===== config.mk =====
export PLATFORM = asap7
export DESIGN_NAME = dm_sba_engine
export DESIGN_NICKNAME = d
export VERILOG_FILES = /design/src/rtl/dm_pkg.sv /design/src/rtl/dm_sba_engine.sv
export SDC_FILE = /design/constraint.sdc
export NUM_CORES = 1
export LEC_CHECK = 0
export BUFFER_PORTS_ARGS = -buffer_cell BUFx2_ASAP7_75t_R
export CORE_UTILIZATION = 45
export CORNER = WC
export DETAILED_ROUTE_END_ITERATION = 6
export PLACE_DENSITY = 0.67
export SLEW_MARGIN = 30
export SYNTH_ARGS = -nofsm -noshare
export SYNTH_HDL_FRONTEND = slang
export SYNTH_SLANG_ARGS = --single-unit

===== constraint.sdc =====
# times in ps, capacitances in fF
create_clock -name clk -period 990 [get_ports clk]
set_clock_uncertainty 10 [all_clocks]
set_input_delay 49.5 -clock clk [delete_from_list [all_inputs] [get_ports clk]]
set_output_delay 49.5 -clock clk [all_outputs]
set_load 5 [all_outputs]

===== src/rtl/dm_pkg.sv =====
// Shared definitions for the debug module system bus access engine:
// DMI register addresses, sbcs field positions, error codes, FSM states.
package dm_pkg;

  localparam logic [6:0] SBCS    = 7'h38;
  localparam logic [6:0] SBADDR0 = 7'h39;
  localparam logic [6:0] SBADDR1 = 7'h3A;
  localparam logic [6:0] SBDATA0 = 7'h3C;
  localparam logic [6:0] SBDATA1 = 7'h3D;

  localparam int SBCS_VER      = 29;
  localparam int SBCS_BUSYERR  = 22;
  localparam int SBCS_BUSY     = 21;
  localparam int SBCS_RDONADDR = 20;
  localparam int SBCS_ACC      = 17;
  localparam int SBCS_AUTOINC  = 16;
  localparam int SBCS_RDONDATA = 15;
  localparam int SBCS_ERR      = 12;
  localparam int SBCS_ASIZE    = 5;

  typedef enum logic [2:0] {
    ERR_NONE    = 3'd0,
    ERR_TIMEOUT = 3'd1,
    ERR_BADADDR = 3'd2,
    ERR_ALIGN   = 3'd3,
    ERR_SIZE    = 3'd4
  } sberr_e;

  typedef enum logic {
    IDLE = 1'b0,
    BUSY = 1'b1
  } sba_state_e;

  // Low (8 << sz) bits set; sz=3 wraps to all ones.
  function automatic logic [63:0] size_mask(input logic [2:0] sz);
    return (64'd1 << (11'd8 << sz)) - 64'd1;
  endfunction

endpackage


===== src/rtl/dm_sba_engine.sv =====
// System bus access engine: owns sbcs/sbaddress/sbdata and drives
// a single outstanding level-held request onto the system bus.
module dm_sba_engine
  import dm_pkg::*;
#(
  parameter int ADDR_W  = 32,
  parameter int DATA_W  = 32,
  parameter int TIMEOUT = 255
) (
  input  logic              clk,
  input  logic              reset,
  input  logic              dmi_wr,
  input  logic              dmi_rd,
  input  logic [6:0]        dmi_addr,
  input  logic [31:0]       dmi_wdata,
  output logic [31:0]       dmi_rdata,
  output logic [ADDR_W-1:0] sb_addr,
  output logic [DATA_W-1:0] sb_wdata,
  output logic [2:0]        sb_size,
  output logic              sb_read,
  output logic              sb_write,
  input  logic [DATA_W-1:0] sb_rdata,
  input  logic              sb_ready,
  input  logic              sb_err
);

  sba_state_e        state_q, state_d;
  logic [ADDR_W-1:0] sbaddress_q, sbaddress_d;
  logic [DATA_W-1:0] sbdata_q, sbdata_d;
  logic [ADDR_W-1:0] sb_addr_q, sb_addr_d;
  logic [DATA_W-1:0] sb_wdata_q, sb_wdata_d;
  logic [2:0]        sb_size_q, sb_size_d;
  logic [2:0]        access_q, access_d;
  logic [2:0]        sberror_q, sberror_d;
  logic              busyerr_q, busyerr_d;
  logic              rdonaddr_q, rdonaddr_d;
  logic              autoinc_q, autoinc_d;
  logic              rdondata_q, rdondata_d;
  logic              sb_read_q, sb_read_d;
  logic              sb_write_q, sb_write_d;
  logic [31:0]       timer_q, timer_d;

  logic [63:0] addr64, data64;
  logic        is_busy, wr_bus, rd_d0;
  logic        trig_wr, trig, size_ok, misalign;

  assign addr64  = 64'(sbaddress_q);
  assign data64  = 64'(sbdata_q);
  assign is_busy = (state_q == BUSY);
  assign wr_bus  = dmi_wr && (dmi_addr inside
                   {SBADDR0, SBADDR1, SBDATA0, SBDATA1});
  assign rd_d0   = dmi_rd && !dmi_wr && (dmi_addr == SBDATA0);
  assign trig_wr = dmi_wr && (dmi_addr == SBDATA0);
  assign trig    = !is_busy && (trig_wr ||
                   (dmi_wr && dmi_addr == SBADDR0 && rdonaddr_q) ||
                   (rd_d0 && rdondata_q));
  assign size_ok = (access_q <= 3'd2) ||
                   (access_q == 3'd3 && DATA_W == 64);

  always_comb begin
    state_d     = state_q;
    sbaddress_d = sbaddress_q;
    sbdata_d    = sbdata_q;
    sb_addr_d   = sb_addr_q;
    sb_wdata_d  = sb_wdata_q;
    sb_size_d   = sb_size_q;
    access_d    = access_q;
    sberror_d   = sberror_q;
    busyerr_d   = busyerr_q;
    rdonaddr_d  = rdonaddr_q;
    autoinc_d   = autoinc_q;
    rdondata_d  = rdondata_q;
    sb_read_d   = sb_read_q;
    sb_write_d  = sb_write_q;
    timer_d     = timer_q;
    misalign    = 1'b0;

    if (dmi_wr && dmi_addr == SBCS) begin
      if (dmi_wdata[SBCS_BUSYERR]) busyerr_d = 1'b0;
      sberror_d  = sberror_q & ~dmi_wdata[SBCS_ERR +: 3];
      rdonaddr_d = dmi_wdata[SBCS_RDONADDR];
      access_d   = dmi_wdata[SBCS_ACC +: 3];
      autoinc_d  = dmi_wdata[SBCS_AUTOINC];
      rdondata_d = dmi_wdata[SBCS_RDONDATA];
    end

    if (is_busy) begin
      if (wr_bus || rd_d0) busyerr_d = 1'b1;
    end else if (dmi_wr) begin
      case (dmi_addr)
        SBADDR0: sbaddress_d = ADDR_W'({addr64[63:32], dmi_wdata});
        SBADDR1: sbaddress_d = ADDR_W'({dmi_wdata, addr64[31:0]});
        SBDATA0: sbdata_d = DATA_W'({data64[63:32], dmi_wdata});
        SBDATA1: sbdata_d = DATA_W'({dmi_wdata, data64[31:0]});
        default: ;
      endcase
    end

    unique case (state_q)
      IDLE: begin
        misalign = (64'(sbaddress_d) &
                    ((64'd1 << access_q) - 64'd1)) != 64'd0;
        if (trig && sberror_q == ERR_NONE && !busyerr_q) begin
          if (!size_ok) begin
            sberror_d = ERR_SIZE;
          end else if (misalign) begin
            sberror_d = ERR_ALIGN;
          end else begin
            state_d    = BUSY;
            timer_d    = '0;
            sb_read_d  = !trig_wr;
            sb_write_d = trig_wr;
            sb_addr_d  = sbaddress_d;
            sb_size_d  = access_q;
            sb_wdata_d = DATA_W'(64'(sbdata_d) & size_mask(access_q));
          end
        end
      end
      BUSY: begin
        timer_d = timer_q + 32'd1;
        if (sb_ready) begin
          state_d    = IDLE;
          sb_read_d  = 1'b0;
          sb_write_d = 1'b0;
          if (sb_err) begin
            sberror_d = ERR_BADADDR;
          end else begin
            if (sb_read_q)
              sbdata_d = DATA_W'(64'(sb_rdata) & size_mask(sb_size_q));
            if (autoinc_q)
              sbaddress_d = sbaddress_q + ADDR_W'(64'd1 << sb_size_q);
          end
        end else if (timer_q + 32'd1 >= 32'(TIMEOUT)) begin
          state_d    = IDLE;
          sb_read_d  = 1'b0;
          sb_write_d = 1'b0;
          sberror_d  = ERR_TIMEOUT;
        end
      end
      default: state_d = IDLE;
    endcase
  end

  always_comb begin
    logic [31:0] cs;
    cs = '0;
    cs[SBCS_VER +: 3]    = 3'd1;
    cs[SBCS_BUSYERR]     = busyerr_q;
    cs[SBCS_BUSY]        = is_busy;
    cs[SBCS_RDONADDR]    = rdonaddr_q;
    cs[SBCS_ACC +: 3]    = access_q;
    cs[SBCS_AUTOINC]     = autoinc_q;
    cs[SBCS_RDONDATA]    = rdondata_q;
    cs[SBCS_ERR +: 3]    = sberror_q;
    cs[SBCS_ASIZE +: 7]  = 7'(ADDR_W);
    cs[4:0]              = {1'b0, DATA_W == 64, 3'b111};
    case (dmi_addr)
      SBCS:    dmi_rdata = cs;
      SBADDR0: dmi_rdata = addr64[31:0];
      SBADDR1: dmi_rdata = addr64[63:32];
      SBDATA0: dmi_rdata = data64[31:0];
      SBDATA1: dmi_rdata = data64[63:32];
      default: dmi_rdata = '0;
    endcase
  end

  always_ff @(posedge clk) begin
    if (reset) begin
      state_q     <= IDLE;
      sbaddress_q <= '0;
      sbdata_q    <= '0;
      sb_addr_q   <= '0;
      sb_wdata_q  <= '0;
      sb_size_q   <= 3'd2;
      access_q    <= 3'd2;
      sberror_q   <= ERR_NONE;
      busyerr_q   <= 1'b0;
      rdonaddr_q  <= 1'b0;
      autoinc_q   <= 1'b0;
      rdondata_q  <= 1'b0;
      sb_read_q   <= 1'b0;
      sb_write_q  <= 1'b0;
      timer_q     <= '0;
    end else begin
      state_q     <= state_d;
      sbaddress_q <= sbaddress_d;
      sbdata_q    <= sbdata_d;
      sb_addr_q   <= sb_addr_d;
      sb_wdata_q  <= sb_wdata_d;
      sb_size_q   <= sb_size_d;
      access_q    <= access_d;
      sberror_q   <= sberror_d;
      busyerr_q   <= busyerr_d;
      rdonaddr_q  <= rdonaddr_d;
      autoinc_q   <= autoinc_d;
      rdondata_q  <= rdondata_d;
      sb_read_q   <= sb_read_d;
      sb_write_q  <= sb_write_d;
      timer_q     <= timer_d;
    end
  end

  assign sb_addr  = sb_addr_q;
  assign sb_wdata = sb_wdata_q;
  assign sb_size  = sb_size_q;
  assign sb_read  = sb_read_q;
  assign sb_write = sb_write_q;

endmodule


==> results of run 1 <==
power breakdown:
| part | switching (mW) | total (mW) | internal (mW) |
|---|---|---|---|
| logic | 0.0113 | 0.0239 | 0.0104 |
| clock network | 0.0639 | 0.132 | 0.0682 |
| registers | 0.000657 | 0.168 | 0.167 |
logic make-up (layout without fill, tap and decap cells):
| logic type | count (synthesis) | after routing | synth area share [%] |
|---|---|---|---|
| AOI/OAI and AO/OA | 403 | 403 | 29.2 |
| xor gates and xnor gates | 31 | 31 | 3.09 |
| adders and majority gates | 1 | 1 | 0.126 |
| buffers and inverters | 269 | 466 | 10.2 |
| DFF | 176 | 176 | 31.8 |
| and+or+nand+nor | 446 | 446 | 25.5 |
sequential cells by signal, indices dropped and copies added (netlist names), 3 cells and up:
name         count
sberror_q        3
sb_addr         32
sb_size          3
timer_q         32
sbaddress_q     32
access_q         3
sb_wdata        32
sbdata_q        32
layer usage:
metal  part of all wire (%)  vias to the layer above
M1                        -                     4952
M2                       36                     7310
M3                       50                      920
M4                       10                      151
M5                      3.3                        2
M6                        0                        0
M7                        0                        -
cell usage in the layout, fill, tap and decap left out, types with 22 or more instances in the layout:
cell                  Yosys  final
NOR2x1_ASAP7_75t_R       73     73
INVx1_ASAP7_75t_R       116    114
OA211x2_ASAP7_75t_R      76     76
BUFx2_ASAP7_75t_R       142    300
DFFHQNx1_ASAP7_75t_R    176    175
OR4x1_ASAP7_75t_R        25     25
AOI21x1_ASAP7_75t_R      22     22
AND2x2_ASAP7_75t_R       39     39
XNOR2x2_ASAP7_75t_R      24     24
OAI21x1_ASAP7_75t_R      24     24
OR3x1_ASAP7_75t_R        90     90
OA21x2_ASAP7_75t_R      121    121
OR2x2_ASAP7_75t_R        46     46
OAI22x1_ASAP7_75t_R      25     25
NAND2x1_ASAP7_75t_R      84     84
AND3x1_ASAP7_75t_R       50     50
AO21x1_ASAP7_75t_R       56     56
per-stage QoR:
stage | total power, mW | setup slack [ps]
after floorplan | 0.185 | 276
after global placement | 0.192 | 248
after detailed placement | 0.192 | 240
after CTS | 0.324 | 236
after global routing | 0.330 | 216
final | 0.324 | 229
final timing paths:
check / start / end / slack, ps / cells after the start
setup / recovery: sb_size[0] / sbaddress_q[25] / 229 / 10
hold / removal: reset / sb_addr[8] / 6 / 2
setup reg to reg: sb_size[0] / sbaddress_q[25] / 229 / 10
hold reg to reg: sb_addr[11] / sb_addr[11] / 75 / 1
cell type report:
cell class / instances / area, um^2
Sequential cell: 176 / 51.3
Fill cell: 1837 / 168
Clock inverter: 6 / 0.598
Clock buffer: 26 / 4.20
Tap cell: 138 / 4.02
Inverter: 118 / 5.25
Timing Repair Buffer: 316 / 24.9
Multi-Input combinational cell: 881 / 93.7
worst max-delay path, cell delays in order (launching register included):
cell and delay (ps):
DFFHQNx1_ASAP7_75t_R 144, AND3x1_ASAP7_75t_R 86, NAND2x1_ASAP7_75t_R 27, FAx1_ASAP7_75t_R 65, AOI21x1_ASAP7_75t_R 28, OR4x1_ASAP7_75t_R 64
AO22x1_ASAP7_75t_R 45, OA211x2_ASAP7_75t_R 85, OR3x1_ASAP7_75t_R 79, OR4x1_ASAP7_75t_R 62, OA211x2_ASAP7_75t_R 57
==> implementation parameters, run 1 <==
Parameter                              Value

Timing
  Hold Slack ... 5.88 ps
  Post-route clock period utilization ... 76.8%
  Highest achievable clock rate ... 1310 MHz
  Transition time of the tightest slew-check pin ... 207 ps
  Unrepaired setup endpoints after global routing ... no
  Slew headroom ... 35.2%
  Count of pins over their slew limit ... 0
  Summed negative setup slack over all endpoints ... 0 ps
  Final Hold Viols ... 0
  Number of endpoints failing setup at the final stage ... 0
  Clock period minus final worst setup slack ... 761 ps

Floorplan
  Starting density of the core ... 45.9%
  Total Die Area ... 439 um^2
  Placeable core region ... 352 um^2
  Vertical die dimension ... 20.9 um
  Top-level I/O count ... 178
  DIE WIDTH ... 20.9 um
  Rows ... 69

Drt
  WL per Instance ... 2.60 um
  Average vias per placed instance ... 8.03
  Routed via count ... 13,335
  M3 Wirelength ... 2.18 mm
  Drt initial violations ... 285
  Number of remaining DRC errors ... 0
  M2 Routed Length ... 1.57 mm
  Aggregate routed wire length ... 4.32 mm
  Iteration count of the initial detailed-routing pass ... 4
  Final ANT Viol Nets ... 0
  M4 routed wirelength ... 440 um

GRT
  Number of global-route vias before repair ... 11,779
  Largest net degree at the start of global routing ... 80
  Busiest metal layer after global routing ... M2
  M2 usage ... 26.7%
  Wire length of the first global-routing pass ... 6.43 mm
  M4 GRT Util ... 2.69%
  Overall routing resource usage ... 11.7%
  GRT M3 Usage ... 24.7%
  Gr ovfl total ... 0

Worst setup path
  Crit Path Category ... reg -> reg
  Largest fanout on the critical path ... 15
  Required time of the worst setup path ... 1103 ps
  Crit path arrival time ... 873 ps
  Type of element launching the critical path ... flip-flop
  Critical Path End Type ... flip-flop

Placement
  Post-DP Area ... 169 um^2
  Post-detail-place hpwl ... 3.11 mm
  Placer Congestion ... 0.601
  IO buf count ... 177
  Post-Place Cells ... 1,511

Synthesis
  Proportion of netlist area held by the largest area contributor ... 31.8%
  Post-Synthesis Cell Area ... 162 um^2
  Post-synthesis sequential area ratio ... 31.8%
  Top cell type by total area after synthesis ... DFFHQNx1_ASAP7_75t_R
  Mapped Avg Cell Area ... 0.122 um^2
  Unique masters post-synth ... 48
  Net count after synthesis ... 1,404
  Synthesis Warnings ... 1
  Cell types with the largest area share after synthesis ... DFFHQNx1_ASAP7_75t_R 32%, OA21x2_ASAP7_75t_R 7.6%, BUFx2_ASAP7_75t_R 6.4%, OA211x2_ASAP7_75t_R 5.5%, OR3x1_ASAP7_75t_R 4.9%
  Number of synthesized register bits ... 176
  Synth Instances ... 1,326
  Dominant cell by count in the synthesized netlist ... DFFHQNx1_ASAP7_75t_R
  Flip-flop cell with the highest count after synthesis ... DFFHQNx1_ASAP7_75t_R
  Proportion of register bits with asynchronous set or reset after synthesis ... 0%
  Commonest cells in the netlist ... 176 x DFFHQNx1_ASAP7_75t_R, 142 x BUFx2_ASAP7_75t_R, 121 x OA21x2_ASAP7_75t_R

Min path
  Kind of path behind the tightest hold check ... in -> reg

Power
  Highest ir drop seen on vdd ... 881 uV
  Power per Cell Area ... 1760 nW/um^2
  Static leakage ... 2730 nW

Clocking
  Clock root cell ... BUFx4_ASAP7_75t_R
  Clock latency reported for the late side of the worst-skew pair ... 130 ps
  Inserted Clock Buffers ... 17
  Post-CTS Repair Setup Buffers ... 0
  Cts hold-fix bufs ... 106
  Deepest clock path buffer count ... 2
  Clock net sink count ... 176
  TritonCTS clock tree ... built
  Number of gates resized after CTS ... 0
  CTS H-tree lvls ... 4
  Clock transition at the registers of the reported paths ... 25 ps

Final layout
  Total Nets Final ... 1,588
  Antenna fix cells ... 0
  Filler-free cell count of the finished design ... 1,661
  Cell area after layout ... 184 um^2
  Post-layout util ... 52.3%
  Proportion of layout cells with a drive suffix above 1 ... 45.2%
  Layout area overhead ... 13.9%

Job
  Max-cap viol count ... 0

Outcome
  Result of the run ... complete, no violations
Power figures use the tool's default switching activity.
==> run 2, diff against run 1 <==
- ABC_AREA: default -> 1
- clock period: 990 -> 700 ps (I/O delays scaled with it)
==> run 2 against run 1 <==
Against the previous run: sequential power is 40% higher; global-route usage is 0.41 points lower; register-to-register slack worse by 190 ps.
==> implementation parameters, run 2 <==
Parameter                              Value

Floorplan
  Total Die Area ... 449 um^2
  DIE WIDTH ... 21.2 um
  Starting density of the core ... 45.9%
  Top-level I/O count ... 178
  Vertical die dimension ... 21.2 um
  Rows ... 70
  Placeable core region ... 361 um^2

Power
  Cell internal pwr ... 0.386 mW
  Power dissipated by switching net loads ... 0.115 mW
  Power per Cell Area ... 2610 nW/um^2
  Highest ir drop seen on vdd ... 1210 uV
  Switching share of total power ... 22.8%
  Static leakage ... 2940 nW
  Power share of the clock group ... 46.4%
  Sequential share of power ... 46.8%
  Comb power frac ... 6.8%

Worst setup path
  Crit Path Category ... reg -> reg
  Type of element launching the critical path ... flip-flop
  Critical Path End Type ... flip-flop
  Required time of the worst setup path ... 793 ps
  Largest fanout on the critical path ... 10
  Crit path arrival time ... 754 ps

Final layout
  Antenna fix cells ... 0
  Commonest non-fill, non-tap cells in the layout ... 319 x BUFx2_ASAP7_75t_R, 199 x INVx1_ASAP7_75t_R, 178 x OA21x2_ASAP7_75t_R
  Area taken by multi-input logic gates ... 97.0 um^2
  Register Area ... 51.3 um^2
  Total Nets Final ... 1,784
  Layout area overhead ... 16.7%
  Number of fill cells in the layout ... 1,978
  Post-layout util ... 53.5%
  Commonest non-fill, non-tap cell in the layout ... BUFx2_ASAP7_75t_R
  Proportion of layout cells with a drive suffix above 1 ... 42.1%

GRT
  Number of global-route vias before repair ... 12,349
  Gr ovfl total ... 0
  Overall routing resource usage ... 11.3%
  Largest net degree at the start of global routing ... 48
  Wire length of the first global-routing pass ... 6.47 mm

Clocking
  Post-CTS Repair Setup Buffers ... 0
  Clock net sink count ... 176
  TritonCTS clock tree ... built
  Clock latency reported for the late side of the worst-skew pair ... 130 ps
  Clock root cell ... BUFx4_ASAP7_75t_R
  Inserted Clock Buffers ... 17
  Clock transition at the registers of the reported paths ... 28 ps
  Deepest clock path buffer count ... 2
  CTS H-tree lvls ... 4
  Number of gates resized after CTS ... 0

Drt
  Iteration count of the initial detailed-routing pass ... 4
  M3 Wirelength ... 2.11 mm
  Average vias per placed instance ... 7.23
  Aggregate routed wire length ... 4.27 mm
  Final ANT Viol Nets ... 0
  WL per Instance ... 2.30 um
  Drt initial violations ... 296
  Routed via count ... 13,440
  M4 routed wirelength ... 397 um
  M2 Routed Length ... 1.65 mm
  Number of remaining DRC errors ... 0

Timing
  Slew headroom ... 37.0%
  Summed negative setup slack over all endpoints ... 0 ps
  Hold Slack ... 5.58 ps
  Number of endpoints failing setup at the final stage ... 0
  Post-route clock period utilization ... 94.4%
  Unrepaired setup endpoints after global routing ... no
  Final Hold Viols ... 0
  Clock period minus final worst setup slack ... 661 ps
  Highest achievable clock rate ... 1510 MHz
  Transition time of the tightest slew-check pin ... 202 ps
  Count of pins over their slew limit ... 0

Synthesis
  Top cell type by total area after synthesis ... DFFHQNx1_ASAP7_75t_R
  Synthesis Warnings ... 1
  Commonest cells in the netlist ... 202 x INVx1_ASAP7_75t_R, 178 x OA21x2_ASAP7_75t_R, 176 x DFFHQNx1_ASAP7_75t_R
  Flip-flop cell with the highest count after synthesis ... DFFHQNx1_ASAP7_75t_R
  Proportion of netlist area held by the largest area contributor ... 31.0%
  Synth Instances ... 1,453
  Post-synthesis sequential area ratio ... 31.0%
  Proportion of register bits with asynchronous set or reset after synthesis ... 0%
  Number of synthesized register bits ... 176
  Mapped Avg Cell Area ... 0.114 um^2
  Unique masters post-synth ... 40
  Dominant cell by count in the synthesized netlist ... INVx1_ASAP7_75t_R
  Post-Synthesis Cell Area ... 166 um^2
  Net count after synthesis ... 1,531
  Cell types with the largest area share after synthesis ... DFFHQNx1_ASAP7_75t_R 31%, OA21x2_ASAP7_75t_R 11%, NOR2x1_ASAP7_75t_R 7.8%, AO21x1_ASAP7_75t_R 7.7%, NAND2x1_ASAP7_75t_R 6.0%

Placement
  IO buf count ... 177
  Post-detail-place hpwl ... 3.12 mm
  Placer Congestion ... 0.579

Outcome
  Result of the run ... complete, no violations

Min path
  Kind of path behind the tightest hold check ... in -> reg

Job
  Max-cap viol count ... 0
[run 2: changes by cell type after synthesis, sizes merged, moves of 57 or more]
cell   previous run  this run
OA211            76         9
AO21             58       147
INV             118       210
OA21            121       178
NOR2             73       152
OR3              91        15
[run 2: final timing paths]
| check | start | to | slack (ps) | depth (start not counted) |
|---|---|---|---|---|
| setup / recovery | sb_size[1] | sbaddress_q[25] | 39 | 14 |
| hold / removal | sb_rdata[16] | sbdata_q[16] | 6 | 5 |
| setup reg to reg | sb_size[1] | sbaddress_q[25] | 39 | 14 |
| hold reg to reg | sb_addr[0] | sb_addr[0] | 74 | 1 |
[run 2: power groups by stage]
stage | logic [mW] | clock network [mW] | registers (mW)
global placement | 0.0257 | 0 | 0.245
finish | 0.0342 | 0.234 | 0.236
detailed placement | 0.0256 | 0 | 0.245
CTS | 0.0333 | 0.235 | 0.236
floorplan | 0.0158 | 0 | 0.245
global route | 0.0357 | 0.243 | 0.236
[run 2: kinds of logic (layout without fill, tap and decap cells)]
| logic type | Yosys count | in the layout | share of synthesized area (%) |
|---|---|---|---|
| flip-flops | 176 | 176 | 31.0 |
| adder cells (fa/ha/maj) | 1 | 1 | 0.123 |
| buffers and inverters | 309 | 575 | 10.5 |
| AO/OA/AOI/OAI | 448 | 448 | 27.7 |
| XOR/XNOR | 37 | 37 | 3.59 |
| AND/OR/NAND/NOR | 482 | 482 | 27.2 |
[run 2: per-stage QoR]
stage / worst slack, ps / cells / instance area (um^2) / total power, mW
after floorplan: 142 / 1453 / 166 / 0.260
after global placement: 62.5 / 1695 / 177 / 0.270
after detailed placement: 51.4 / 1697 / 177 / 0.270
after CTS: 44.1 / 1846 / 193 / 0.504
after global routing: 10.8 / 1859 / 193 / 0.514
final: 38.9 / 1859 / 193 / 0.504
[run 2: final cells by class]
cell class                 instances  area share (%)
tap                              140            2.11
multi-input combinational        968            50.1
clock buffer                      24            2.80
sequential                       176            26.5
clock inverter                     8           0.565
timing repair buffer             333            13.0
inverter                         210            4.91
[run 2: repair_timing]
item                       in CTS  in global routing
hold endpoints to repair      113                 13
setup endpoints to repair       0                  0
hold buffers                  117                 13
[run 2: worst max-delay path, stage by stage (launching register included)]
cell	delay [ps]
DFFHQNx1_ASAP7_75t_R	134
NAND2x2_ASAP7_75t_R	71
NOR2x2_ASAP7_75t_R	32
NAND2x1_ASAP7_75t_R	32
FAx1_ASAP7_75t_R	45
NAND2x1_ASAP7_75t_R	34
AOI21x1_ASAP7_75t_R	28
NAND2x1_ASAP7_75t_R	32
AOI21x1_ASAP7_75t_R	45
AND2x2_ASAP7_75t_R	53
NAND2x1_ASAP7_75t_R	26
NOR2x1_ASAP7_75t_R	26
INVx1_ASAP7_75t_R	25
NAND2x1_ASAP7_75t_R	19
AOI21x1_ASAP7_75t_R	17
[run 2: per-layer routing]
metal	global-route usage, %	part of all wire (%)
M7	0	0
M6	0	0
M5	2.45	2.5
M4	2.84	9.3
M3	23.5	49
M2	26.1	39
==> run 3, diff against run 2 <==
- PLACE_DENSITY: 0.67 -> default
- PLACE_DENSITY_LB_ADDON: default -> 0.08
==> run 3 against run 2 <==
Against the previous run: flip-flop and latch count unchanged; first-iteration DRC count down 13%; register-to-register slack worse by 3 ps; clock-buffer cell count up 3; die area unchanged.
==> implementation parameters, run 3 (synthesis gave the netlist of run 2 again) <==
Parameter                              Value

Power
  Sequential share of power ... 45.8%
  Highest ir drop seen on vdd ... 1410 uV
  Power dissipated by switching net loads ... 0.110 mW
  Static leakage ... 2950 nW
  Comb power frac ... 6.6%
  Cell internal pwr ... 0.403 mW
  Power share of the clock group ... 47.6%
  Switching share of total power ... 21.4%
  Power per Cell Area ... 2660 nW/um^2

Drt
  Average vias per placed instance ... 7.10
  WL per Instance ... 2.34 um
  M4 routed wirelength ... 332 um
  Iteration count of the initial detailed-routing pass ... 4
  M2 Routed Length ... 1.75 mm
  M3 Wirelength ... 2.14 mm
  Number of remaining DRC errors ... 0
  Aggregate routed wire length ... 4.36 mm
  Final ANT Viol Nets ... 0
  Drt initial violations ... 258
  Routed via count ... 13,240

Placement
  Placer Congestion ... 0.575
  Setup WS pre-CTS ... 46.9 ps
  IO buf count ... 177
  Post-detail-place hpwl ... 3.22 mm
  Post-DP Area ... 178 um^2

Floorplan
  Starting density of the core ... 45.9%
  Total Die Area ... 449 um^2
  Top-level I/O count ... 178
  Rows ... 70
  Vertical die dimension ... 21.2 um
  DIE WIDTH ... 21.2 um
  Placeable core region ... 361 um^2

Clocking
  TritonCTS clock tree ... built
  Post-CTS Repair Setup Buffers ... 0
  Clock transition at the registers of the reported paths ... 28 ps
  Deepest clock path buffer count ... 2
  CTS H-tree lvls ... 4
  Clock latency reported for the late side of the worst-skew pair ... 131 ps
  Inserted Clock Buffers ... 17
  Clock net sink count ... 176
  Clock root cell ... BUFx4_ASAP7_75t_R

Worst setup path
  Type of element launching the critical path ... flip-flop
  Largest fanout on the critical path ... 10
  Setup slack of the worst register-to-register path ... 36 ps
  Crit Path Category ... reg -> reg
  Depth of the worst register-to-register path ... 14
  Critical Path End Type ... flip-flop
  Crit path arrival time ... 757 ps
  Crit Reg-Reg Endpoint ... sbaddress_q[25]
  Required time of the worst setup path ... 793 ps
  Origin of the critical flop-to-flop path ... sb_size[1]

Min path
  Kind of path behind the tightest hold check ... in -> reg
  Hold_sp ... dmi_wdata[13]
  Cell count of the worst hold path ... 6
  End of the worst hold path ... sberror_q[1]

Timing
  Transition time of the tightest slew-check pin ... 203 ps
  Summed negative setup slack over all endpoints ... 0 ps
  Highest achievable clock rate ... 1510 MHz
  Unrepaired setup endpoints after global routing ... no
  Count of pins over their slew limit ... 0
  Number of endpoints failing setup at the final stage ... 0
  Post-route clock period utilization ... 94.9%
  Clock period minus final worst setup slack ... 664 ps
  Slew headroom ... 36.5%
  Final Hold Viols ... 0
  Minimum setup slack in the final design ... 35.9 ps

Final layout
  Post-layout util ... 53.7%
  Commonest non-fill, non-tap cells in the layout ... 325 x BUFx2_ASAP7_75t_R, 199 x INVx1_ASAP7_75t_R, 178 x OA21x2_ASAP7_75t_R
  Register Area ... 51.3 um^2
  Area taken by multi-input logic gates ... 97.0 um^2
  Total Nets Final ... 1,790
  Number of fill cells in the layout ... 2,091
  Cell area after layout ... 194 um^2
  Layout area overhead ... 17.1%
  Proportion of layout cells with a drive suffix above 1 ... 42.3%
  Antenna fix cells ... 0
  Commonest non-fill, non-tap cell in the layout ... BUFx2_ASAP7_75t_R

GRT
  Number of global-route vias before repair ... 12,349
  Overall routing resource usage ... 11.6%
  Gr ovfl total ... 0
  Wire length of the first global-routing pass ... 6.59 mm
  Largest net degree at the start of global routing ... 56

Outcome
  Result of the run ... complete, no violations

Job
  Max-cap viol count ... 0
-- run 3: cell count changes in the layout (fill, tap and decap cells not counted), sizes merged --
cell and delta:
CKINVDC -1, INV -2, BUF +9
-- run 3: worst max path at each step --
stage / from / end / slack (ps) / cells after the start
floorplan: sb_size[0] / sbaddress_q[26] / 142 / 15
global placement: sb_size[1] / sbaddress_q[26] / 61 / 14
detailed placement: sb_size[1] / sbaddress_q[26] / 47 / 14
CTS: sb_size[1] / sbaddress_q[25] / 39 / 14
global route: sb_size[1] / sbaddress_q[25] / 10 / 14
finish: sb_size[1] / sbaddress_q[25] / 36 / 14
-- run 3: metrics by stage --
step | hold slack [ps] | total power [mW] | std cells
2_1_floorplan | 42.1 | 0.260 | 1453
3_3_place_gp | 74.2 | 0.270 | 1698
3_5_place_dp | 74.8 | 0.270 | 1700
4_1_cts | 0.262 | 0.517 | 1856
5_1_grt | 0.378 | 0.526 | 1865
6_report | 5.41 | 0.516 | 1865
-- run 3: area by class of cell --
class	instances	area share, %
multi-input cells	968	50.0
well taps	140	2.10
clock inverters	5	0.248
repair buffers	339	13.1
clock buffers	27	3.21
flip-flops and latches	176	26.5
inverters	210	4.89
-- run 3: power groups by stage --
stage,Sequential [mW],Clock (mW),Combinational [mW]
final,0.236,0.245,0.0342
after CTS,0.236,0.247,0.0338
after global routing,0.236,0.254,0.0358
after detailed placement,0.245,0,0.0257
after floorplan,0.245,0,0.0158
after global placement,0.245,0,0.0257
-- run 3: metal layers --
layer	GRT usage, %	part of all wire, %
M3	24.0	49
M2	26.5	40
M4	2.80	7.6
M5	2.92	3.0
M6	0	0
M7	0	0.023
-- run 3: timing repair --
item,in CTS,in global routing
hold endpoints to repair,110,7
gates resized for setup,0,0
hold buffers,124,7
-- run 3: worst max-delay path, cell delays in order, from the launching register on --
cell and delay, ps:
DFFHQNx1_ASAP7_75t_R 133, NAND2x2_ASAP7_75t_R 72, NOR2x2_ASAP7_75t_R 32, NAND2x1_ASAP7_75t_R 32
FAx1_ASAP7_75t_R 44, NAND2x1_ASAP7_75t_R 34, AOI21x1_ASAP7_75t_R 27, NAND2x1_ASAP7_75t_R 32
AOI21x1_ASAP7_75t_R 47, AND2x2_ASAP7_75t_R 54, NAND2x1_ASAP7_75t_R 27, NOR2x1_ASAP7_75t_R 27
INVx1_ASAP7_75t_R 27, NAND2x1_ASAP7_75t_R 19, AOI21x1_ASAP7_75t_R 18
